The PDK used here is ASAP7 with modified .lib files: the timing, capacitance and power values were changed, while the .lef, .gds and wire RC files are unchanged. All results below are for the modified .lib, and differ from what the original PDK gives.

`src/rtl/spad_pingpong_if.sv`:
```
// Producer/consumer bundle for the ping-pong scratchpad: streaming write port,
// random-access registered read port, and bank-ownership status.
interface spad_pingpong_if #(
    parameter int WIDTH = 8,
    parameter int DEPTH = 64,
    parameter int ADDR  = $clog2(DEPTH)
);
    logic             wr_valid;
    logic [WIDTH-1:0] wr_data;
    logic             wr_last;
    logic             wr_ready;

    logic             rd_bank_ready;
    logic [ADDR:0]    rd_len;
    logic             rd_en;
    logic [ADDR-1:0]  rd_addr;
    logic [WIDTH-1:0] rd_data;
    logic             rd_valid;
    logic             rd_done;

    logic             wr_bank;
    logic             rd_bank;

    // Producer and PE side: drives requests, observes status and read data.
    modport master (
        output wr_valid, wr_data, wr_last,
        input  wr_ready,
        input  rd_bank_ready, rd_len,
        output rd_en, rd_addr,
        input  rd_data, rd_valid,
        output rd_done,
        input  wr_bank, rd_bank
    );

    // Scratchpad side.
    modport slave (
        input  wr_valid, wr_data, wr_last,
        output wr_ready,
        output rd_bank_ready, rd_len,
        input  rd_en, rd_addr,
        output rd_data, rd_valid,
        input  rd_done,
        output wr_bank, rd_bank
    );
endinterface

```
`src/rtl/spad_pingpong.sv`:
```
// Double-buffered scratchpad: the producer fills one bank while the PE reads the
// other; per-bank EMPTY/FILL/FULL state hands each bank between the two sides.
module spad_pingpong #(
    parameter int WIDTH = 8,
    parameter int DEPTH = 64,
    parameter int ADDR  = $clog2(DEPTH)
) (
    input  logic                  clk,
    input  logic                  rst,
    spad_pingpong_if.slave        bus
);

    typedef enum logic [1:0] {
        EMPTY = 2'd0,
        FILL  = 2'd1,
        FULL  = 2'd2
    } bank_st_t;

    bank_st_t         st     [2];
    bank_st_t         st_nxt [2];
    logic [ADDR:0]    len     [2];
    logic [ADDR:0]    len_nxt [2];
    logic             wb, wb_nxt;
    logic             rb, rb_nxt;
    logic [ADDR-1:0]  wp, wp_nxt;

    logic [WIDTH-1:0] mem [2][DEPTH];
    logic [WIDTH-1:0] rd_data_q;
    logic             rd_valid_q;

    logic             wr_ready_int;
    logic             rd_ready_int;
    logic             wr_fire;
    logic             wr_complete;
    logic             rd_fire;
    logic             rel_fire;
    logic             rd_in_range;

    // Handshake qualifiers. Accept and release can never target the same bank
    // in one cycle: accept needs a non-FULL write bank, release a FULL reader bank.
    assign wr_ready_int = !rst && (st[wb] != FULL);
    assign rd_ready_int = (st[rb] == FULL);
    assign wr_fire      = bus.wr_valid && wr_ready_int;
    assign wr_complete  = wr_fire && (bus.wr_last || (wp == ADDR'(DEPTH - 1)));
    assign rd_fire      = bus.rd_en && rd_ready_int;
    assign rel_fire     = bus.rd_done && rd_ready_int;
    assign rd_in_range  = ({1'b0, bus.rd_addr} < len[rb]);

    // NOTE: every signal assigned here gets a default first so no path leaves
    // it unassigned, which would otherwise infer a latch.
    always_comb begin
        st_nxt  = st;
        len_nxt = len;
        wb_nxt  = wb;
        rb_nxt  = rb;
        wp_nxt  = wp;

        if (wr_fire) begin
            st_nxt[wb] = FILL;
            wp_nxt     = wp + 1'b1;
            if (wr_complete) begin
                st_nxt[wb]  = FULL;
                len_nxt[wb] = {1'b0, wp} + 1'b1;
                wp_nxt      = '0;
                wb_nxt      = ~wb;
            end
        end

        if (rel_fire) begin
            st_nxt[rb]  = EMPTY;
            len_nxt[rb] = '0;
            rb_nxt      = ~rb;
        end
    end

    // NOTE: sequential state uses non-blocking assignments so every register
    // samples pre-edge values, regardless of block ordering.
    always_ff @(posedge clk or posedge rst) begin
        if (rst) begin
            st[0]  <= EMPTY;
            st[1]  <= EMPTY;
            len[0] <= '0;
            len[1] <= '0;
            wb     <= 1'b0;
            rb     <= 1'b0;
            wp     <= '0;
        end else begin
            st[0]  <= st_nxt[0];
            st[1]  <= st_nxt[1];
            len[0] <= len_nxt[0];
            len[1] <= len_nxt[1];
            wb     <= wb_nxt;
            rb     <= rb_nxt;
            wp     <= wp_nxt;
        end
    end

    // NOTE: the storage array has no reset; stale words are hidden by len
    // gating on the read side, so clearing them would buy nothing.
    always_ff @(posedge clk) begin
        if (wr_fire) begin
            mem[wb][wp] <= bus.wr_data;
        end
    end

    // Read uses the pre-edge reader bank, so a same-cycle release still reads
    // from the bank being handed back.
    always_ff @(posedge clk or posedge rst) begin
        if (rst) begin
            rd_data_q  <= '0;
            rd_valid_q <= 1'b0;
        end else if (rd_fire) begin
            rd_data_q  <= rd_in_range ? mem[rb][bus.rd_addr] : '0;
            rd_valid_q <= 1'b1;
        end else begin
            rd_valid_q <= 1'b0;
        end
    end

    assign bus.wr_ready      = wr_ready_int;
    assign bus.rd_bank_ready = rd_ready_int;
    assign bus.rd_len        = rd_ready_int ? len[rb] : '0;
    assign bus.rd_data       = rd_data_q;
    assign bus.rd_valid      = rd_valid_q;
    assign bus.wr_bank       = wb;
    assign bus.rd_bank       = rb;

endmodule

```
`src/flat_wrapper.sv`:
```
// flat-port wrapper written by rule: the top's interface ports become plain ports
module spad_pingpong_flat 
#(
    parameter int WIDTH = 8,
    parameter int DEPTH = 64,
    parameter int ADDR  = $clog2(DEPTH)
)
  (clk, rst, bus_wr_valid, bus_wr_data, bus_wr_last, bus_wr_ready, bus_rd_bank_ready, bus_rd_len, bus_rd_en, bus_rd_addr, bus_rd_data, bus_rd_valid, bus_rd_done, bus_wr_bank, bus_rd_bank);
  spad_pingpong_if #(.WIDTH(WIDTH), .DEPTH(DEPTH), .ADDR(ADDR)) bus_i ();
  input  logic clk;
  input  logic rst;
  input wire logic [$bits(bus_i.wr_valid)-1:0] bus_wr_valid;
  input wire logic [$bits(bus_i.wr_data)-1:0] bus_wr_data;
  input wire logic [$bits(bus_i.wr_last)-1:0] bus_wr_last;
  output wire logic [$bits(bus_i.wr_ready)-1:0] bus_wr_ready;
  output wire logic [$bits(bus_i.rd_bank_ready)-1:0] bus_rd_bank_ready;
  output wire logic [$bits(bus_i.rd_len)-1:0] bus_rd_len;
  input wire logic [$bits(bus_i.rd_en)-1:0] bus_rd_en;
  input wire logic [$bits(bus_i.rd_addr)-1:0] bus_rd_addr;
  output wire logic [$bits(bus_i.rd_data)-1:0] bus_rd_data;
  output wire logic [$bits(bus_i.rd_valid)-1:0] bus_rd_valid;
  input wire logic [$bits(bus_i.rd_done)-1:0] bus_rd_done;
  output wire logic [$bits(bus_i.wr_bank)-1:0] bus_wr_bank;
  output wire logic [$bits(bus_i.rd_bank)-1:0] bus_rd_bank;
  assign bus_i.wr_valid = bus_wr_valid;
  assign bus_i.wr_data = bus_wr_data;
  assign bus_i.wr_last = bus_wr_last;
  assign bus_wr_ready = bus_i.wr_ready;
  assign bus_rd_bank_ready = bus_i.rd_bank_ready;
  assign bus_rd_len = bus_i.rd_len;
  assign bus_i.rd_en = bus_rd_en;
  assign bus_i.rd_addr = bus_rd_addr;
  assign bus_rd_data = bus_i.rd_data;
  assign bus_rd_valid = bus_i.rd_valid;
  assign bus_i.rd_done = bus_rd_done;
  assign bus_wr_bank = bus_i.wr_bank;
  assign bus_rd_bank = bus_i.rd_bank;
  spad_pingpong #(.WIDTH(WIDTH), .DEPTH(DEPTH), .ADDR(ADDR)) u_core (.clk(clk), .rst(rst), .bus(bus_i));
endmodule
```
`config.mk`:
```
export PLATFORM = asap7
export DESIGN_NAME = spad_pingpong_flat
export DESIGN_NICKNAME = d
export VERILOG_FILES = /design/src/rtl/spad_pingpong_if.sv /design/src/rtl/spad_pingpong.sv /design/src/flat_wrapper.sv
export SDC_FILE = /design/constraint.sdc
export NUM_CORES = 1
export LEC_CHECK = 0
export ABC_AREA = 1
export BUFFER_PORTS_ARGS = -buffer_cell BUFx2_ASAP7_75t_R
export CAP_MARGIN = 0
export CORE_MARGIN = 2
export CORE_UTILIZATION = 45
export CORNER = WC
export DETAILED_ROUTE_END_ITERATION = 16
export PLACE_DENSITY_LB_ADDON = 0.08
export SLEW_MARGIN = 40
export SYNTH_ARGS = -nofsm -noshare
export SYNTH_HDL_FRONTEND = slang
export SYNTH_SLANG_ARGS = --single-unit
export TNS_END_PERCENT = 50
export WC_NLDM_LIB_FILES = /design/modified/asap7sc7p5t_AO_RVT_SS_nldm_211120.lib /design/modified/asap7sc7p5t_INVBUF_RVT_SS_nldm_220122.lib /design/modified/asap7sc7p5t_OA_RVT_SS_nldm_211120.lib /design/modified/asap7sc7p5t_SIMPLE_RVT_SS_nldm_211120.lib /design/modified/asap7sc7p5t_SEQ_RVT_SS_nldm_220123.lib
```
`constraint.sdc`:
```
# times in ps, capacitances in fF
create_clock -name clk -period 380 [get_ports clk]
set_input_delay 76 -clock clk [delete_from_list [all_inputs] [get_ports clk]]
set_output_delay 76 -clock clk [all_outputs]
set_load 5 [all_outputs]
```
`asap7_excerpts/config.mk`:
```
# Some lines of asap7/config.mk
# A value set with ?= is a default, which the design's own settings replace.
export DONT_USE_CELLS          = *x1p*_ASAP7* *xp*_ASAP7*
export DONT_USE_CELLS          += SDF* ICG*
export MIN_ROUTING_LAYER       ?= M2
export MIN_CLK_ROUTING_LAYER   ?= M4
export MAX_ROUTING_LAYER       ?= M7
```
`asap7_excerpts/tech.lef`:
```
# Some lines of asap7/lef/asap7_tech_1x_201209.lef
LAYER M2
  TYPE ROUTING ;
  DIRECTION HORIZONTAL ;
  WIDTH 0.018 ;
  PITCH 0.045 0.036 ;
END M2
LAYER M3
  TYPE ROUTING ;
  DIRECTION VERTICAL ;
  PITCH 0.036 ;
  WIDTH 0.018 ;
END M3
LAYER M4
  TYPE ROUTING ;
  DIRECTION HORIZONTAL ;
  PITCH 0.048 ;
  WIDTH 0.024 ;
END M4
LAYER M5
  TYPE ROUTING ;
  DIRECTION VERTICAL ;
  PITCH 0.048 ;
  WIDTH 0.024 ;
END M5
LAYER M6
  TYPE ROUTING ;
  DIRECTION HORIZONTAL ;
  PITCH 0.064 ;
  WIDTH 0.032 ;
END M6
LAYER M7
  TYPE ROUTING ;
  DIRECTION VERTICAL ;
  PITCH 0.064 ;
  WIDTH 0.032 ;
  TYPE ROUTING ;
  DIRECTION VERTICAL ;
END M7
# Some lines of asap7/lef/asap7sc7p5t_28_R_1x_220121a.lef
SITE asap7sc7p5t
  CLASS CORE ;
  SIZE 0.054 BY 0.270 ;
END asap7sc7p5t
```
`asap7_excerpts/setRC.tcl`:
```
# Some lines of asap7/setRC.tcl
# kohm/um and fF/um, for estimates until the routed wires are extracted.
set_layer_rc -layer M2 -resistance 4.62311E-02 -capacitance 1.84542E-01
set_layer_rc -layer M3 -resistance 3.63251E-02 -capacitance 1.53955E-01
set_layer_rc -layer M4 -resistance 2.03083E-02 -capacitance 1.89434E-01
set_layer_rc -layer M5 -resistance 1.93005E-02 -capacitance 1.71593E-01
set_layer_rc -layer M6 -resistance 1.18619E-02 -capacitance 1.76146E-01
set_layer_rc -layer M7 -resistance 1.25311E-02 -capacitance 1.47030E-01
set_wire_rc -signal -resistance 3.23151E-02 -capacitance 1.73323E-01
set_wire_rc -clock -resistance 5.13971E-02 -capacitance 1.44549E-01
```
`asap7_excerpts/modified/cells.lib`:
```
/* modified .lib: these are not the original PDK's values */
/* An excerpt, not the whole library; the values are the modified ones that the flow read. Cells:
   for some kinds of gate, the type with the most instances after synthesis (run 1). Some cells of
   the worst setup path after synthesis (run 1) are included. Delay tables are given for some arcs
   of that path, cut to the rows and columns near its slews and loads. Where several tables fit an
   arc's edges, the slowest sets its delay; tables that set no delay on this path are left out.
   Further tables are examples, with their first few index points only. All files have the units and
   conditions of the first. Everything else is left out. */
/* /design/modified/asap7sc7p5t_AO_RVT_SS_nldm_211120.lib (modified) */
library (asap7sc7p5t_AO_RVT_SS_nldm_211120) {
  delay_model : table_lookup;
  capacitive_load_unit (1,ff);
  leakage_power_unit : "1pW";
  time_unit : "1ps";
  voltage_unit : "1V";
  nom_voltage : 0.63;
  lu_table_template (delay_template_7x7_x1) {
    variable_1 : input_net_transition;
    variable_2 : total_output_net_capacitance;
  }
  cell (AO21x1_ASAP7_75t_R) {
    area : 0.08748;
    leakage_power () {
      value : 1802.99;
    }
    pin (Y) {
      direction : output;
      function : "(A1 * A2) + (B)";
      timing () {
        related_pin : "A1";
        timing_sense : positive_unate;
        timing_type : combinational;
        cell_rise (delay_template_7x7_x1) {
          index_1 ("5, 10");
          index_2 ("0.72, 1.44, 2.88");
          values ( \
            "21.8321, 26.4778, 35.037", \
            "22.9493, 27.5977, 36.1557" \
          );
        }
      }
    }
    pin (A1) {
      direction : input;
      capacitance : 0.607117;
    }
    pin (A2) {
      direction : input;
      capacitance : 0.623337;
    }
    pin (B) {
      direction : input;
      capacitance : 0.624386;
    }
  }
}
/* /design/modified/asap7sc7p5t_INVBUF_RVT_SS_nldm_220122.lib (modified) */
library (asap7sc7p5t_INVBUF_RVT_SS_nldm_211120) {
  lu_table_template (delay_template_7x7_x1) {
    variable_1 : input_net_transition;
    variable_2 : total_output_net_capacitance;
  }
  cell (BUFx2_ASAP7_75t_R) {
    area : 0.0729;
    leakage_power () {
      value : 2583.68;
    }
    pin (Y) {
      direction : output;
      function : "A";
    }
    pin (A) {
      direction : input;
      capacitance : 0.714165;
    }
  }
  cell (BUFx3_ASAP7_75t_R) {
    area : 0.08748;
    pin (Y) {
      direction : output;
      function : "A";
      timing () {
        related_pin : "A";
        timing_sense : positive_unate;
        timing_type : combinational;
        cell_rise (delay_template_7x7_x1) {
          index_1 ("5, 10, 20, 40");
          index_2 ("2.88, 5.76, 11.52");
          values ( \
            "14.4708, 18.2847, 25.4936", \
            "15.4719, 19.2932, 26.5055", \
            "17.5999, 21.416, 28.6257", \
            "21.4466, 25.2455, 32.45" \
          );
        }
      }
    }
    pin (A) {
      direction : input;
      capacitance : 0.828667;
    }
  }
  cell (INVx1_ASAP7_75t_R) {
    area : 0.04374;
    leakage_power () {
      value : 1216.31;
    }
    pin (Y) {
      direction : output;
      function : "!A";
    }
    pin (A) {
      direction : input;
      capacitance : 0.804485;
    }
  }
  cell (INVx2_ASAP7_75t_R) {
    area : 0.05832;
    pin (Y) {
      direction : output;
      function : "!A";
      timing () {
        related_pin : "A";
        timing_sense : negative_unate;
        timing_type : combinational;
        cell_fall (delay_template_7x7_x1) {
          index_1 ("40, 80, 160");
          index_2 ("1.44, 2.88");
          values ( \
            "15.2077, 20.321", \
            "20.5293, 27.7955", \
            "27.6265, 37.6363" \
          );
        }
      }
    }
    pin (A) {
      direction : input;
      capacitance : 1.54201;
    }
  }
}
/* /design/modified/asap7sc7p5t_OA_RVT_SS_nldm_211120.lib (modified) */
library (asap7sc7p5t_OA_RVT_SS_nldm_211120) {
  lu_table_template (delay_template_7x7_x1) {
    variable_1 : input_net_transition;
    variable_2 : total_output_net_capacitance;
  }
  power_lut_template (power_template_7x7_x1) {
    variable_1 : input_transition_time;
    variable_2 : total_output_net_capacitance;
  }
  cell (OAI21x1_ASAP7_75t_R) {
    area : 0.11664;
    leakage_power () {
      value : 2978.37;
    }
    pin (Y) {
      direction : output;
      function : "(!A1 * !A2) + (!B)";
      timing () {
        related_pin : "B";
        timing_sense : negative_unate;
        timing_type : combinational;
        when : "(!A1 * A2)";
        cell_rise (delay_template_7x7_x1) {
          index_1 ("10, 20");
          index_2 ("0.72, 1.44, 2.88");
          values ( \
            "7.30153, 9.08434, 12.6096", \
            "9.58271, 11.7519, 15.2634" \
          );
        }
      }
      internal_power () {
        related_pin : "B";
        when : "(!A1 * A2)";
        rise_power (power_template_7x7_x1) {
          index_1 ("5, 10");
          index_2 ("0.72, 1.44, 2.88");
          values ( \
            "0.275932, 0.279384, 0.282414", \
            "0.271027, 0.274472, 0.279357" \
          );
        }
      }
    }
    pin (A1) {
      direction : input;
      capacitance : 1.17219;
    }
    pin (A2) {
      direction : input;
      capacitance : 0.996778;
    }
    pin (B) {
      direction : input;
      capacitance : 1.33102;
    }
  }
}
/* /design/modified/asap7sc7p5t_SIMPLE_RVT_SS_nldm_211120.lib (modified) */
library (asap7sc7p5t_SIMPLE_RVT_SS_nldm_211120) {
  lu_table_template (delay_template_7x7_x1) {
    variable_1 : input_net_transition;
    variable_2 : total_output_net_capacitance;
  }
  power_lut_template (power_template_7x7_x1) {
    variable_1 : input_transition_time;
    variable_2 : total_output_net_capacitance;
  }
  cell (AND3x1_ASAP7_75t_R) {
    area : 0.08748;
    leakage_power () {
      value : 1990.3;
    }
    pin (Y) {
      direction : output;
      function : "(A * B * C)";
    }
    pin (A) {
      direction : input;
      capacitance : 0.614508;
    }
    pin (B) {
      direction : input;
      capacitance : 0.572469;
    }
    pin (C) {
      direction : input;
      capacitance : 0.571584;
    }
  }
  cell (AND3x4_ASAP7_75t_R) {
    area : 0.20412;
    pin (Y) {
      direction : output;
      function : "(A * B * C)";
      timing () {
        related_pin : "A";
        timing_sense : positive_unate;
        timing_type : combinational;
        cell_rise (delay_template_7x7_x1) {
          index_1 ("10, 20, 40");
          index_2 ("2.88, 5.76");
          values ( \
            "26.8531, 31.5231", \
            "28.9007, 33.563", \
            "33.3568, 38.0415" \
          );
        }
      }
    }
    pin (A) {
      direction : input;
      capacitance : 1.04121;
    }
    pin (B) {
      direction : input;
      capacitance : 0.994157;
    }
    pin (C) {
      direction : input;
      capacitance : 1.02984;
    }
  }
  cell (NAND2x1_ASAP7_75t_R) {
    area : 0.08748;
    leakage_power () {
      value : 1642.04;
    }
    pin (Y) {
      direction : output;
      function : "(!A) + (!B)";
    }
    pin (A) {
      direction : input;
      capacitance : 0.897152;
    }
    pin (B) {
      direction : input;
      capacitance : 0.896711;
    }
  }
  cell (NAND2x2_ASAP7_75t_R) {
    area : 0.1458;
    pin (Y) {
      direction : output;
      function : "(!A) + (!B)";
      timing () {
        related_pin : "B";
        timing_sense : negative_unate;
        timing_type : combinational;
        cell_fall (delay_template_7x7_x1) {
          index_1 ("5, 10, 20");
          index_2 ("1.44, 2.88");
          values ( \
            "8.75639, 11.9026", \
            "10.3796, 13.5072", \
            "13.1541, 16.6238" \
          );
        }
      }
    }
    pin (A) {
      direction : input;
      capacitance : 1.73748;
    }
    pin (B) {
      direction : input;
      capacitance : 1.85362;
    }
  }
  cell (NOR2x1_ASAP7_75t_R) {
    area : 0.08748;
    leakage_power () {
      value : 2366.93;
    }
    pin (Y) {
      direction : output;
      function : "(!A * !B)";
      internal_power () {
        related_pin : "B";
        rise_power (power_template_7x7_x1) {
          index_1 ("5, 10, 20");
          index_2 ("0.72, 1.44, 2.88");
          values ( \
            "0.14325, 0.145335, 0.14648", \
            "0.13941, 0.14191, 0.144002", \
            "0.136311, 0.138346, 0.141469" \
          );
        }
      }
    }
    pin (A) {
      direction : input;
      capacitance : 1.20346;
    }
    pin (B) {
      direction : input;
      capacitance : 1.22324;
    }
  }
  cell (NOR2x2_ASAP7_75t_R) {
    area : 0.1458;
    pin (Y) {
      direction : output;
      function : "(!A * !B)";
      timing () {
        related_pin : "B";
        timing_sense : negative_unate;
        timing_type : combinational;
        cell_rise (delay_template_7x7_x1) {
          index_1 ("10, 20, 40");
          index_2 ("1.44, 2.88");
          values ( \
            "12.8094, 17.2839", \
            "15.5106, 19.9767", \
            "19.2907, 25.1814" \
          );
        }
      }
    }
    pin (A) {
      direction : input;
      capacitance : 2.31697;
    }
    pin (B) {
      direction : input;
      capacitance : 2.46684;
    }
  }
  cell (OR2x2_ASAP7_75t_R) {
    area : 0.08748;
    leakage_power () {
      value : 2812.29;
    }
    pin (Y) {
      direction : output;
      function : "(A) + (B)";
      timing () {
        related_pin : "A";
        timing_sense : positive_unate;
        timing_type : combinational;
        cell_rise (delay_template_7x7_x1) {
          index_1 ("5, 10, 20");
          index_2 ("1.44, 2.88");
          values ( \
            "25.1795, 30.3012", \
            "26.9971, 32.114", \
            "30.4411, 35.5448" \
          );
        }
      }
    }
    pin (A) {
      direction : input;
      capacitance : 0.534528;
    }
    pin (B) {
      direction : input;
      capacitance : 0.550108;
    }
  }
  cell (TIEHIx1_ASAP7_75t_R) {
    area : 0.04374;
    leakage_power () {
      value : 1.56864;
    }
    pin (H) {
      direction : output;
      function : "1";
    }
  }
  cell (XOR2x2_ASAP7_75t_R) {
    area : 0.16038;
    leakage_power () {
      value : 6912.21;
    }
    pin (Y) {
      direction : output;
      function : "(A * !B) + (!A * B)";
      timing () {
        related_pin : "A";
        timing_sense : positive_unate;
        timing_type : combinational;
        when : "!B";
        cell_rise (delay_template_7x7_x1) {
          index_1 ("5, 10, 20");
          index_2 ("1.44, 2.88, 5.76");
          values ( \
            "25.9173, 30.7077, 38.9615", \
            "27.0601, 31.8402, 40.0882", \
            "29.0287, 33.8087, 42.0434" \
          );
        }
      }
    }
    pin (A) {
      direction : input;
      capacitance : 1.02518;
    }
    pin (B) {
      direction : input;
      capacitance : 1.0904;
    }
  }
}
/* /design/modified/asap7sc7p5t_SEQ_RVT_SS_nldm_220123.lib (modified) */
library (asap7sc7p5t_SEQ_RVT_SS_nldm_220123) {
  lu_table_template (delay_template_7x7) {
    variable_1 : input_net_transition;
    variable_2 : total_output_net_capacitance;
  }
  power_lut_template (passive_power_template_7x1) {
    variable_1 : input_transition_time;
  }
  cell (DFFASRHQNx1_ASAP7_75t_R) {
    area : 0.37908;
    pin (QN) {
      direction : output;
      function : "IQN";
      timing () {
        related_pin : "CLK";
        timing_sense : non_unate;
        timing_type : rising_edge;
        cell_rise (delay_template_7x7) {
          index_1 ("5, 10");
          index_2 ("1.44, 2.88, 5.76, 11.52");
          values ( \
            "91.8961, 106.727, 131.273, 173.945", \
            "93.9385, 108.765, 133.31, 175.986" \
          );
        }
      }
    }
    pin (CLK) {
      direction : input;
      capacitance : 0.611915;
    }
    pin (D) {
      direction : input;
      capacitance : 0.744214;
    }
    pin (RESETN) {
      direction : input;
      capacitance : 0.992675;
    }
    pin (SETN) {
      direction : input;
      capacitance : 1.44724;
    }
    ff (IQN,IQNN) {
      clear : "!SETN";
      clocked_on : "CLK";
      next_state : "!D";
      preset : "!RESETN";
    }
  }
  cell (DFFHQNx1_ASAP7_75t_R) {
    area : 0.2916;
    leakage_power () {
      value : 4722.36;
    }
    pin (QN) {
      direction : output;
      function : "IQN";
    }
    pin (CLK) {
      direction : input;
      capacitance : 0.62976;
      internal_power () {
        when : "(!D * !QN)";
        fall_power (passive_power_template_7x1) {
          index_1 ("5, 10, 20");
          values ( \
            "0.514484, 0.512087, 0.507416" \
          );
        }
      }
    }
    pin (D) {
      direction : input;
      capacitance : 0.739864;
    }
    ff (IQN,IQNN) {
      clocked_on : "CLK";
      next_state : "!D";
    }
  }
}
```
The following results are with the modified .lib, not the original.
Word level (Yosys, flattened, before mapping) --
Memories as Yosys holds them, arrays and structs flattened. Cells that the tools add are included. Widths: inputs -> output; s select.
Storage, ports and cells: bits of input ports 20, register bits after elaboration 35, output and inout port bits 20, memories kept 1, word-level logic and storage cells 85, memory bits (writable) 1024
Cells by class: reductions and logical operators 11, bitwise operators 16, $add $sub $neg 2, order comparisons 8, multiplexer cells 35, equality and inequality tests 3
Memory list:
- u_core.mem | words 2, bits a word 512, rd ports 1, clocked after memory_dff 0, write ports 1, line spad_pingpong.sv:27 | logic [WIDTH-1:0] mem [2][DEPTH];
Operator list (count):
- $mux 512 | 1
- $bmux 8 s6 | 1
- $demux 8 s6 | 1
- $mux 14 | 3
- $mux 7 | 6
- $mux 8 | 4
- $mux 2 | 8
- $and 14x14->14 | 1
- $bwmux 14 | 1
- $demux 7 s1 | 2
- $ge 7x7->1 const B | 2
- $not 14->14 | 1
- $not 6->7 | 2
- $mux 4 | 3
- $logic_and 1x1->1 | 8
- $add 6x1->7 const B | 1
- $lt 6x7->1 | 1
- $lt 7x1->1 const B | 1
- $add 6x1->6 const B | 1
- $eq 6x6->1 const B | 1
- $mux 6 | 1
- $and 2x2->2 | 2
- $and 4x4->4 | 1
- $demux 2 s1 | 2
- other kinds (13) | 20

Longest topological paths before layout --
Gate-level depths: netlist (run 1).
word-level depth 12, gate-level depth with buffers 13, gate-level depth less buffers 10

Worst setup path after synthesis (run 1) --
OpenSTA, ideal clock, no wires.
path kind register -> register, start point register u_core.wb (netlist: u_core.bus.wr_bank), end point memory u_core.mem[1][149] in the netlist's numbering, setup time 33.0 ps, period minus slack after synthesis 422.3 ps, path buffers 4, required time 347.0 ps, path slack -42.3 ps, cell stages (with the launch flop) 13, arrival time 389.3 ps, cells stage by stage DFFASRHQNx1 INVx2 AND3x2 NOR2x2 AND3x4 BUFx12f AND4x2 BUFx6f AND3x1 BUFx3 BUFx12f NAND2x2 OAI21x1
Between the ends: word-level cells in the longest chain between the ends 9
Ends and longest elaborated chain:
- start: declaration | line spad_pingpong.sv:23 | logic wb, wb_nxt;
- start signal: assignment | line spad_pingpong.sv:92 | wb <= wb_nxt;
- $not 1->2 (implied by the code) | line spad_pingpong.sv:41 | assign wr_ready_int = !rst && (st[wb] != FULL);
- $mux 2 (implied by the code) (3 in series) | line spad_pingpong.sv:41
- $ne 2x2->1 | line spad_pingpong.sv:41
- $logic_and 1x1->1 | line spad_pingpong.sv:41
- $logic_and 1x1->1 | line spad_pingpong.sv:43 | assign wr_fire = bus.wr_valid && wr_ready_int;
- $mux 1 | line spad_pingpong.sv:101 | if (wr_fire) begin
- $mux 512 (implied by the code) | line spad_pingpong.sv:102 | mem[wb][wp] <= bus.wr_data;
- end: declaration | line spad_pingpong.sv:27
Several ways; a longest one is shown, not always the timed one. The select of a mux whose other input is x is not followed.

Worst setup path after layout (run 1) --
start point register u_core.rb (netlist: u_core.bus.rd_bank), end point register u_core.rd_data_q[6] (netlist: u_core.bus.rd_data[6])
Between the ends: word-level cells in the longest chain between the ends 6, elaborated cells on any way between the ends 15, classes of those cells order compare: 1; eq/ne: 1; mux: 10; bitwise: 1; reduce/logical: 1; memory: 1
Ends and longest elaborated chain:
- start: declaration | line spad_pingpong.sv:24 | logic rb, rb_nxt;
- start signal: assignment | line spad_pingpong.sv:93 | rb <= rb_nxt;
- parallel branches: the longest is 6 deep, another holds $mem_v2 2x512
- end signal: assignment | line spad_pingpong.sv:113 | rd_data_q <= rd_in_range ? mem[rb][bus.rd_addr] : '0;
- end: declaration | line spad_pingpong.sv:28 | logic [WIDTH-1:0] rd_data_q;
Parallel ways; which one is timed is not known. The select of a mux whose other input is x is not followed. A chain may end at the register's enable or synchronous reset.

The excerpt's cells in the synthesized netlist (run 1) --
Instances and area:
- DFFHQNx1 | count 1024, area 298.598 um^2
- NOR2x1 | count 978, area 85.555 um^2
- OAI21x1 | count 913, area 106.492 um^2
- NAND2x1 | count 628, area 54.937 um^2
- AO21x1 | count 555, area 48.551 um^2
- BUFx2 | count 351, area 25.588 um^2
- AND3x1 | count 348, area 30.443 um^2
- INVx1 | count 341, area 14.915 um^2
- OR2x2 | count 140, area 12.247 um^2
- BUFx3 | count 101, area 8.835 um^2
- NOR2x2 | count 61, area 8.894 um^2
- DFFASRHQNx1 | count 35, area 13.268 um^2
- NAND2x2 | count 25, area 3.645 um^2
- INVx2 | count 11, area 0.642 um^2
- AND3x4 | count 3, area 0.612 um^2
- XOR2x2 | count 3, area 0.481 um^2
- TIEHIx1 | count 1, area 0.044 um^2
- other types (20) | count 797, area 92.860 um^2
- all cells | count 6315, area 806.609 um^2

Cell delays on the worst setup path before layout (run 1) --
OpenSTA, ideal clock, no wires.
Start of the path: path kind register -> register, clock arrival at the launching flip-flop 0.0 ps
Arcs:
- DFFASRHQNx1 | pins CLK -> QN, transitions rise -> rise, slew at the input 0.0 ps, load capacitance 5.06 fF, arc delay 123.3 ps
- INVx2 | pins A -> Y, transitions rise -> fall, slew at the input 100.6 ps, load capacitance 1.27 fF, arc delay 21.4 ps
- AND3x2 | pins B -> Y, transitions fall -> fall, slew at the input 24.0 ps, load capacitance 2.46 fF, arc delay 24.9 ps
- NOR2x2 | pins B -> Y, transitions fall -> rise, slew at the input 14.2 ps, load capacitance 1.94 fF, arc delay 15.5 ps
- AND3x4 | pins A -> Y, transitions rise -> rise, slew at the input 20.4 ps, load capacitance 4.09 fF, arc delay 30.9 ps
- BUFx12f | pins A -> Y, transitions rise -> rise, slew at the input 19.0 ps, load capacitance 13.91 fF, arc delay 17.9 ps
- AND4x2 | pins A -> Y, transitions rise -> rise, slew at the input 13.7 ps, load capacitance 5.25 fF, arc delay 47.8 ps
- BUFx6f | pins A -> Y, transitions rise -> rise, slew at the input 38.4 ps, load capacitance 6.13 fF, arc delay 20.7 ps
- AND3x1 | pins A -> Y, transitions rise -> rise, slew at the input 12.2 ps, load capacitance 0.83 fF, arc delay 24.9 ps
- BUFx3 | pins A -> Y, transitions rise -> rise, slew at the input 15.7 ps, load capacitance 8.45 fF, arc delay 23.9 ps
- BUFx12f | pins A -> Y, transitions rise -> rise, slew at the input 26.2 ps, load capacitance 11.68 fF, arc delay 18.5 ps
- NAND2x2 | pins B -> Y, transitions rise -> fall, slew at the input 12.2 ps, load capacitance 1.33 fF, arc delay 10.8 ps
- OAI21x1 | pins B -> Y, transitions fall -> rise, slew at the input 16.1 ps, load capacitance 0.74 fF, arc delay 8.8 ps
End of the path: arrival time 389.3 ps, required time 347.0 ps, path slack -42.3 ps

The following results are with the modified .lib, not the original.
==> metrics.cfg, run 1 <==
[setup_path]
critPathCaptureType = register
cpPeakStageDelay_ps = 107
critical_path_class = reg -> reg
worstRegToRegCells = 13
crit_path_start_kind = register
worst-endpoint-required_ps = 436
critPathTopFamily = buffers and inverters
timing.critical_path.arrival_ps = 528
timing.critical_path.fanout_max = 19
path_cells = BUFx5 > BUFx12f > BUFx12f > BUFx5 > BUFx10 > AND2x2 > OAI21x1 > NOR2x1 > OAI21x1 > OAI21x1 > NOR2x2 > NOR2x1 > OAI21x1
path_common_cell = OAI21x1
worst-path-stages = 13
worst-path-buf-inv = 5
timing.critical_path.slowest_stage_cell = DFFASRHQNx1

[timing]
fin_worst_skew_ps = 17.2
number_of_endpoints_with_negative_hold_slack_in_the_final_report = 0
timing_worst_slew_pin_value_ps = 253
layout_setup_ws_ps = -92.0
setup_viols_final = 1069
grt_setup_unrepaired = yes
timing.slew.headroom = 0.211
achievable-frequency_mhz = 2120
final-max-slew-violation-count = 0
fin_crit_sh = 1.24
layout_min_cycle_time_ps = 472

[final_layout]
antennaDiodeCount = 0
area_delta_synth_final_pct = 12.7
final_net_count = 6671
num-fill-cells = 9311
post_route_cells_drive_above_1_share = 0.309
final_util = 0.511

[placed_design]
place.port_buffers = 39
gp_congestion = 0.583
hpwl_um = 14100
worst_setup_slack_before_clock_tree_synthesis_ps = -89.5

[yosys]
netlist_instances = 6315
synth_area_leader_cell = DFFHQNx1
synth_async_reset_ratio = 0.0331
yosys.area.top_type_share = 0.370
ys_warn_count = 1
syn_area_um2 = 807
number_of_synthesized_register_bits = 1059
postSynthAreaPerCell_um2 = 0.128
sequential_fraction_of_the_synthesis_area = 0.387
ys_top_cells_by_area = DFFHQNx1, OAI21x1, NOR2x1
yosys_most_used_dff = DFFHQNx1
synth.lib_cells_used.distinct = 37

[pwr]
power_switching_w = 0.00341
clock_power_share = 0.255
swShare = 0.348
power_density_nw_per_um2 = 10800
power_frac_comb = 0.391
ir_worst_vdd_uv = 5830
internal_power_component_w = 0.00637
power.static_leakage_nw = 18000
sequentialPowerShare = 0.354

[clock_tree]
cts_tree = built
cts-root-buf = BUFx8
clock_latency_ps = 102
cts_htree_levels = 2
tritoncts.num_buffers = 54
clockBufferDepth = 3
cts.clk_slew.worst_paths_ps = 19
cts.sink_count = 1059

[floorplanning]
core_area_um2 = 1780
io_pins = 40
die_h_um = 46.3
overall_die_area_um2 = 2150
placementRows = 156
initial_util = 0.453
floorplan.die.width_um = 46.3

[drt]
antenna_left = 0
count_of_routing_violations_after_the_opening_detailed_route_iteration = 985
number_of_vias_in_the_routed_layout = 55800
vias_per_cell = 7.87
total_wire_length_um = 21700
first_pass_iters = 5
drc = 0
avgRoutedWirePerCell_um = 3.07

[grt]
grt_overflow = 0
grt_pass1_wl_um = 30200
global_route.usage.total = 0.114
first_global_vias = 47000
grt_max_degree = 77

[min_path]
hold_path_class = in -> async

[run]
cap_violations = 0

[outcome]
failed_checks = negative setup slack
run_status = finished with violations

per-layer routing:
metal	up-vias	track usage	routed length [µm]
M7	-	0	0
M6	0	0	0
M5	0	0.0126	279
M4	167	0.0179	1600
M3	2505	0.230	10500
M2	32100	0.292	9330
M1	21100	-	-
logic make-up after synthesis:
| family | share of synthesized area |
|---|---|
| AO/OA/AOI/OAI | 0.258 |
| XOR/XNOR | 0.000596 |
| AND/OR/NAND/NOR | 0.260 |
| buffers and inverters | 0.0953 |
| other | 0.0000542 |
| flip-flops | 0.387 |
timing repair:
action | in CTS | in global routing
pin swaps | 84 | 87
hold buffers | 2 | 0
gates cloned | 41 | 37
resized for setup | 411 | 378
setup buffers | 55 | 88
endpoints found under the setup margin | 1072 | 1073
hold endpoints to repair | 1 | 0
layout by cell type (no fill, tap or decap), drive strengths merged:
master / synthesis / layout
AND2: 123 / 130
AND3: 353 / 362
AND4: 1 / 1
AO21: 630 / 630
AO22: 5 / 5
AOI21: 74 / 74
AOI211: 9 / 9
AOI22: 1 / 1
BUF: 616 / 932
CKINVDC: 0 / 1
DFFASRHQN: 35 / 35
DFFHQN: 1024 / 1024
INV: 356 / 370
NAND2: 653 / 653
NOR2: 1039 / 1039
OA21: 280 / 280
OA211: 4 / 4
OA22: 1 / 1
OAI21: 913 / 913
OAI22: 33 / 33
OR2: 140 / 140
OR3: 21 / 21
TIEHI: 1 / 35
XOR2: 3 / 3
power groups by stage:
stage / clock network (W) / logic, W / registers, W
after global placement: 0 / 0.00326 / 0.00354
final: 0.00250 / 0.00383 / 0.00347
after CTS: 0.00251 / 0.00359 / 0.00347
after floorplan: 0 / 0.00254 / 0.00353
after detailed placement: 0 / 0.00327 / 0.00354
after global routing: 0.00259 / 0.00396 / 0.00347
worst register-to-register path, stage by stage, from the launching register on:
cell and delay [ps]:
DFFASRHQNx1 107, BUFx5 33, BUFx12f 19, BUFx12f 17, BUFx5 31, BUFx10 31, AND2x2 39, OAI21x1 18
NOR2x1 19, OAI21x1 23, OAI21x1 20, NOR2x2 31, NOR2x1 30, OAI21x1 16
synth_stat cells (20+ instances only):
library cell	instances
INVx1	341
BUFx6f	45
OAI21x1	913
AND3x1	348
DFFHQNx1	1024
OA21x2	280
DFFASRHQNx1	35
BUFx12f	42
AND2x2	116
NOR2x1	978
NAND2x1	628
AO21x1	555
NOR2x2	61
AO21x2	75
AOI21x1	74
BUFx5	57
BUFx3	101
BUFx4f	20
OR3x1	21
NAND2x2	25
OR2x2	140
OAI22x1	33
BUFx2	351
metrics by stage:
stage / hold slack [ps] / TNS (ps) / instance area, µm² / power (W) / instances
floorplan: 66.9 / -24798 / 810 / 0.00606 / 6349
global placement: 78.0 / -29173 / 828 / 0.00680 / 6774
detailed placement: 78.7 / -31059 / 828 / 0.00681 / 6776
CTS: 0.00346 / -34945 / 879 / 0.00958 / 6967
global route: 4.27 / -50586 / 909 / 0.0100 / 7087
finish: 3.86 / -40204 / 909 / 0.00980 / 7087
sequential cells by signal (all words and copies together), names as in the netlist:
signal               flops
u_core.st                4
u_core.wp                6
u_core.bus.rd_bank       1
u_core.bus.rd_valid      1
u_core.len              14
u_core.bus.wr_bank       1
u_core.mem            1024
u_core.bus.rd_data       8
area by class of cell:
| class | instances | area (µm²) | area share |
|---|---|---|---|
| repair inverters | 1 | 0.0875 | 0.0000962 |
| clock inverters | 14 | 1.40 | 0.00154 |
| inverters | 356 | 16.2 | 0.0179 |
| repair buffers | 845 | 100 | 0.110 |
| flip-flops and latches | 1059 | 312 | 0.343 |
| clock buffers | 87 | 21.7 | 0.0239 |
| multi-input cells | 4299 | 445 | 0.489 |
| well taps | 391 | 11.4 | 0.0125 |
| tie cells | 35 | 1.53 | 0.00168 |
worst paths after layout:
check,startpoint,to,slack [ps]
max reg2reg,u_core.bus.rd_bank,u_core.bus.rd_data[6],-92
max in group asynchronous,rst,u_core.bus.rd_data[4],307
min,rst,u_core.st[0],4
max,u_core.bus.rd_bank,u_core.bus.rd_data[6],-92
min in group clk,bus_wr_data[2],u_core.mem[1][146],15
min reg2reg,u_core.mem[1][345],u_core.mem[1][345],78
Note: power is estimated with default switching activity, not from simulation.
==> run 2: changes to the inputs <==
- BUFFER_PORTS_ARGS: -buffer_cell BUFx2_ASAP7_75t_R -> not set
- DONT_BUFFER_PORTS: not set -> 1
The following results are with the modified .lib, not the original.
==> run 2 against run 1 <==
Against the previous run:
- the run ends with max-slew violations, negative setup slack unresolved
- power fell by 1.7%
- worst hold slack better by 0.32 ps
- combinational power fell by 5%
- fmax rose by 0.96%
- clock power is essentially flat
==> metrics.cfg, run 2 (synthesis gave the netlist of run 1 again) <==
[timing]
hold_ws_ps = 4.18  ; +0.322 ps
fin_crit_sh = 1.23  ; -0.0119
layout_min_cycle_time_ps = 468  ; -4.50 ps
final-max-slew-violation-count = 44  ; +44
achievable-frequency_mhz = 2140  ; +0.96%
setup_viols_final = 1070  ; +0.094%
grt_setup_unrepaired = yes
timing_worst_slew_pin_value_ps = 350  ; +97.9 ps
layout_setup_ws_ps = -87.5  ; +4.50 ps
number_of_endpoints_with_negative_hold_slack_in_the_final_report = 0  ; unchanged
timing.slew.headroom = -0.0950  ; -0.306
fin_worst_skew_ps = 16.0  ; -1.18 ps

[grt]
grt_pass1_wl_um = 29800  ; -1.4%
grt_max_degree = 126  ; +64%
global_route.usage.total = 0.112  ; -0.00178
grt_overflow = 0  ; unchanged
first_global_vias = 46300  ; -1.6%

[final_layout]
mostFrequentLayoutCell = DFFHQNx1
final_cell_area_um2 = 927  ; +2.0%
layout_common_cells = DFFHQNx1, OAI21x1, NOR2x1
area_delta_synth_final_pct = 14.9
final_net_count = 6624  ; -0.70%
largest_register_ffs = 1024  ; unchanged
antennaDiodeCount = 0  ; unchanged
register_with_the_highest_flop_count = u_core.mem
num-fill-cells = 9171  ; -1.5%
post_route_cells_drive_above_1_share = 0.333  ; +0.0245
final_cells = 7039  ; -0.68%

[floorplanning]
core_area_um2 = 1780  ; unchanged
initial_util = 0.453  ; unchanged
overall_die_area_um2 = 2150  ; unchanged
die_h_um = 46.3  ; unchanged
floorplan.die.width_um = 46.3  ; unchanged
placementRows = 156  ; unchanged
io_pins = 40  ; unchanged

[drt]
vias_per_cell = 7.88  ; +0.17%
number_of_vias_in_the_routed_layout = 55500  ; -0.51%
avgRoutedWirePerCell_um = 3.06  ; about the same
antenna_left = 0  ; unchanged
first_pass_iters = 4  ; -1
drc = 0  ; unchanged
total_wire_length_um = 21600  ; -0.76%
count_of_routing_violations_after_the_opening_detailed_route_iteration = 1065  ; +8.1%

[outcome]
failed_checks = max-slew violations, negative setup slack
run_status = finished with violations

[setup_path]
timing.rr.start = u_core.bus.rd_bank
critical_path_class = reg -> reg
worst-endpoint-required_ps = 434  ; -2 ps
ff2ff_setup_slack_ps = -88  ; +5 ps
timing.critical_path.fanout_max = 22  ; +3
cpPeakStageDelay_ps = 94  ; -13 ps
worst-path-stages = 14  ; +1
path_common_cell = OAI21x1
critical_path.reg2reg.endpoint = u_core.bus.rd_data[2]
timing.critical_path.arrival_ps = 522  ; -6 ps
path_cells = BUFx8 > INVx8 > BUFx3 > BUFx10 > BUFx12f > BUFx3 > OAI21x1 > OAI21x1 > AOI21x1 > OAI21x1 > AOI21x1 > OAI21x1 > AND2x2 > OAI21x1
worst-path-buf-inv = 6  ; +1
crit_path_start_kind = register
critPathTopFamily = compound AO/OA/AOI/OAI gates
critPathCaptureType = register
timing.critical_path.slowest_stage_cell = DFFASRHQNx1
worstRegToRegCells = 14  ; +1

[clock_tree]
cts-root-buf = BUFx8
cts_htree_levels = 2  ; unchanged
clock_latency_ps = 102  ; about the same
clockBufferDepth = 3  ; unchanged
cts_tree = built
cts.sink_count = 1059  ; unchanged
cts.clk_slew.worst_paths_ps = 20  ; about the same
tritoncts.num_buffers = 54  ; unchanged

[placed_design]
gp_congestion = 0.570  ; -2.3%
place.detailed.instances = 6669  ; -1.6%
place.port_buffers = 0  ; -100%
placed_cell_area_um2 = 822  ; -0.77%
hpwl_um = 12900  ; -8.6%
worst_setup_slack_before_clock_tree_synthesis_ps = -264  ; -175 ps

[pwr]
power_density_nw_per_um2 = 10400  ; -3.6%
power_switching_w = 0.00335  ; -1.7%
power_frac_comb = 0.379  ; -0.012
ir_worst_vdd_uv = 5320  ; -8.8%
swShare = 0.347  ; about the same
sequentialPowerShare = 0.362  ; +0.008
clock_power_share = 0.259  ; +0.004
power.static_leakage_nw = 18800  ; +4.6%
internal_power_component_w = 0.00627  ; -1.6%

[min_path]
hold_path_class = in -> reg
number_of_cells_on_the_worst_hold_path = 1
worstHoldStart = bus_wr_data[2]
whs_endpoint = u_core.mem[0][186]

[run]
cap_violations = 0  ; unchanged

[run 2: how the worst max path moves through the flow]
stage / startpoint / to / slack, ps
after global routing: u_core.bus.rd_bank / bus_rd_len[6] / -93
after floorplan: u_core.bus.wr_bank / u_core.mem[1][149] / -41
after detailed placement: bus_rd_addr[0] / u_core.bus.rd_data[5] / -264
after global placement: bus_rd_addr[0] / u_core.bus.rd_data[5] / -274
final: u_core.bus.rd_bank / u_core.bus.rd_data[2] / -88
after CTS: u_core.bus.rd_bank / bus_rd_len[5] / -81
[run 2: timing repair]
| action | 4_1_cts | 5_1_grt |
|---|---|---|
| cloned | 33 | 56 |
| setup buffers | 39 | 100 |
| endpoints found under the hold margin | 167 | 10 |
| pin swaps | 58 | 76 |
| hold buffers | 26 | 7 |
| gates resized for setup | 323 | 682 |
| endpoints found under the setup margin | 1068 | 1076 |
[run 2: per-layer routing]
metal	up-vias	part of all wire	GRT usage	routed length (µm)
M1	20900	-	-	-
M4	168	0.068	0.0151	1460
M3	2436	0.49	0.232	10700
M7	-	0	0	0
M2	31900	0.43	0.284	9170
M5	0	0.013	0.0106	271
M6	0	0	0	0
[run 2: final cells by class]
type	instances	area [µm²]	share of cell area
Multi-Input combinational cell	4289	456	0.492
Sequential cell	1059	312	0.336
Timing Repair Buffer	809	107	0.116
Clock buffer	92	22.3	0.0240
Inverter	356	16.3	0.0176
Tap cell	391	11.4	0.0123
Tie cell	35	1.53	0.00165
Clock inverter	8	0.816	0.000881
[run 2: power by group through the flow]
stage	Sequential [W]	Clock [W]	Combinational, W
detailed placement	0.00354	0	0.00323
finish	0.00349	0.00250	0.00365
CTS	0.00347	0.00251	0.00339
floorplan	0.00353	0	0.00254
global route	0.00350	0.00259	0.00379
global placement	0.00354	0	0.00320
[run 2: stage by stage]
stage          TNS, ps  total power, W  utilization
4_1_cts         -53751         0.00938        0.489
3_3_place_gp    -40743         0.00674        0.459
6_report        -54487         0.00963        0.520
2_1_floorplan   -24798         0.00606            -
3_5_place_dp    -42700         0.00678        0.461
5_1_grt         -66065         0.00987        0.520
[run 2: worst reg2reg max path, delay by kind of cell, from the launching register on]
family / cells / stage delay [ps]
AO/OA/AOI/OAI: 7 / 143
flip-flops: 1 / 94
buffers and inverters: 6 / 156
AND/OR/NAND/NOR: 1 / 30
==> run 3: changes to the inputs <==
- SETUP_SLACK_MARGIN: not set -> 5.0
The following results are with the modified .lib, not the original.
==> run 3 against run 2 <==
Against the previous run:
- the run still ends with max-slew violations, negative setup slack unresolved
- design area fell by 1.2%
- setup slack improved by 1.0 ps
- via count fell by 0.63%
- fmax rose by 0.22%
- final cell count fell by 0.30%
- combinational power barely moved
- power barely moved
- non-clock buffer count fell by 21
- count of clock-buffer cells in the layout did not move
- critical path depth did not move
- critical path type unchanged
- largest cell class unchanged
- largest power group unchanged
==> metrics.cfg, run 3 (synthesis gave the netlist of run 1 again) <==
[final_layout]
area_delta_synth_final_pct = 13.6
antennaDiodeCount = 0  ; unchanged
mostFrequentLayoutCell = DFFHQNx1
layout.area.seq_um2 = 312  ; unchanged
register_with_the_highest_flop_count = u_core.mem
largest_register_ffs = 1024  ; unchanged
num-fill-cells = 9191  ; +0.22%
final_cell_area_um2 = 916  ; -1.2%
post_route_cells_drive_above_1_share = 0.312  ; -0.0214
multiInputGateArea_um2 = 448  ; -1.7%
final_net_count = 6603  ; -0.32%
layout_common_cells = DFFHQNx1, OAI21x1, NOR2x1

[timing]
setup_viols_final = 1070  ; unchanged
number_of_endpoints_with_negative_hold_slack_in_the_final_report = 0  ; unchanged
grt_setup_unrepaired = yes
timing.slew.headroom = -0.680  ; -0.585
fin_crit_sh = 1.23  ; -0.00274
final-max-slew-violation-count = 128  ; +190%
layout_min_cycle_time_ps = 466  ; -1.04 ps
layout_setup_ws_ps = -86.5  ; +1.04 ps
achievable-frequency_mhz = 2140  ; +0.22%
timing_worst_slew_pin_value_ps = 538  ; +187 ps
fin_worst_skew_ps = 15.4  ; -0.587 ps

[clock_tree]
cts-root-buf = BUFx8
clockBufferDepth = 3  ; unchanged
cts.clk_slew.worst_paths_ps = 20  ; about the same
tritoncts.num_buffers = 54  ; unchanged
clock_latency_ps = 102  ; about the same
cts_htree_levels = 2  ; unchanged
cts_tree = built
cts.sink_count = 1059  ; unchanged

[drt]
avgRoutedWirePerCell_um = 3.04  ; -0.62%
count_of_routing_violations_after_the_opening_detailed_route_iteration = 1013  ; -4.9%
number_of_vias_in_the_routed_layout = 55100  ; -0.63%
antenna_left = 0  ; unchanged
detailroute.wirelength.m4_um = 1420  ; -3.3%
routed.top_layer = M5
vias_per_cell = 7.86  ; -0.34%
wire_length_on_m2_um = 9150  ; -0.23%
m3_layer_wire_length_in_the_routed_design_um = 10500  ; -1.3%
first_pass_iters = 4  ; unchanged
drc = 0  ; unchanged
total_wire_length_um = 21400  ; -0.92%

[floorplanning]
io_pins = 40  ; unchanged
die_h_um = 46.3  ; unchanged
overall_die_area_um2 = 2150  ; unchanged
floorplan.die.width_um = 46.3  ; unchanged
initial_util = 0.453  ; unchanged
placementRows = 156  ; unchanged
core_area_um2 = 1780  ; unchanged

[placed_design]
hpwl_um = 12900  ; unchanged
gp_congestion = 0.570  ; unchanged
placed_cell_area_um2 = 822  ; unchanged
place.port_buffers = 0  ; unchanged

[pwr]
ir_worst_vdd_uv = 4830  ; -9.1%
power.static_leakage_nw = 18400  ; -2.2%
power_density_nw_per_um2 = 10500  ; +1.3%
overall_power_of_the_completed_layout_w = 0.00964  ; about the same

[min_path]
hold_path_class = in -> reg
number_of_cells_on_the_worst_hold_path = 1  ; unchanged

[grt]
grt_overflow = 0  ; unchanged
global_route.usage.total = 0.112  ; unchanged
first_global_vias = 46300  ; unchanged
grt_max_degree = 126  ; unchanged
grt_pass1_wl_um = 29800  ; unchanged

[setup_path]
ff2ff_setup_slack_ps = -86  ; about the same
critical_path.reg2reg.endpoint = u_core.bus.rd_data[2]
cp-endpoint = u_core.bus.rd_data[2]
timing.rr.start = u_core.bus.rd_bank
timing.critical_path.arrival_ps = 521  ; about the same
worstRegToRegCells = 14  ; unchanged
critPathCaptureType = register
worst-endpoint-required_ps = 435  ; about the same
timing.critical_path.fanout_max = 22  ; unchanged
critical_path_class = reg -> reg
crit_path_start_kind = register
worst_setup_path_startpoint = u_core.bus.rd_bank

[outcome]
failed_checks = max-slew violations, negative setup slack
run_status = finished with violations

[run]
cap_violations = 0  ; unchanged

-- run 3: cell types whose count changed in the layout (fill, tap and decap cells not counted), moves of 5 or more --
cell     previous run  this run
BUFx2             330       324
BUFx12f            93        88
AND3x1            268       275
NOR2x2            356       256
NAND2x1           446       466
NOR2x1            683       783
BUFx6f            190       183
AND3x4             78        71
NAND2x2           207       187
-- run 3: worst max-delay path, stage by stage (launching register included) --
cell         delay (ps)
DFFASRHQNx1          94
BUFx8                30
INVx8                12
BUFx3                22
BUFx10               23
BUFx12f              25
BUFx3                18
OAI21x1              14
OAI21x1              18
AOI21x1              22
OAI21x1              17
AOI21x1              32
OAI21x1              25
AND2x2               29
OAI21x1              13
-- run 3: how the worst min path moves through the flow --
stage	end	from	slack [ps]
final	u_core.mem[0][186]	bus_wr_data[2]	7
after global placement	u_core.len[6]	bus_rd_done	68
after detailed placement	u_core.len[6]	bus_rd_done	68
after global routing	u_core.mem[0][170]	bus_wr_data[2]	0.2
after floorplan	u_core.len[6]	bus_rd_done	67
after CTS	u_core.bus.rd_data[4]	bus_rd_addr[4]	0.4
-- run 3: power by group --
group | internal (W) | switching (W) | leakage, nW
clock | 0.00131 | 0.00119 | 660
sequential | 0.00330 | 0.000180 | 5170
combinational | 0.00168 | 0.00197 | 12600
total | 0.00628 | 0.00334 | 18400
-- run 3: what timing repair did --
item | 4_1_cts | 5_1_grt
pin swaps | 58 | 75
hold buffers | 26 | 7
setup buffers | 39 | 88
gates cloned | 33 | 43
resized for setup | 323 | 493
endpoints found under the setup margin | 1074 | 1076
endpoints found under the hold margin | 167 | 10
-- run 3: per-layer routing --
metal	up-vias	track usage
M7	-	0
M2	31700	0.284
M4	177	0.0151
M3	2362	0.232
M6	0	0
M1	20900	-
M5	0	0.0106
-- run 3: cell type report --
type                       instances  area share
clock buffer                      92      0.0243
sequential                      1059       0.340
clock inverter                     8    0.000891
tie                               35     0.00167
tap                              391      0.0124
timing repair buffer             788       0.114
inverter                         356      0.0178
multi-input combinational       4289       0.489
-- run 3: metrics by stage --
step                utilization  TNS, ps  cells  worst slack (ps)  hold slack (ps)
CTS                       0.489   -53751   6866             -80.8            0.363
global route              0.514   -68432   7018             -92.9            0.242
detailed placement        0.461   -42700   6669              -264             68.1
global placement          0.459   -40743   6660              -274             67.8
floorplan                     -   -24798   6349             -41.3             66.9
finish                    0.514   -58393   7018             -86.5             6.53
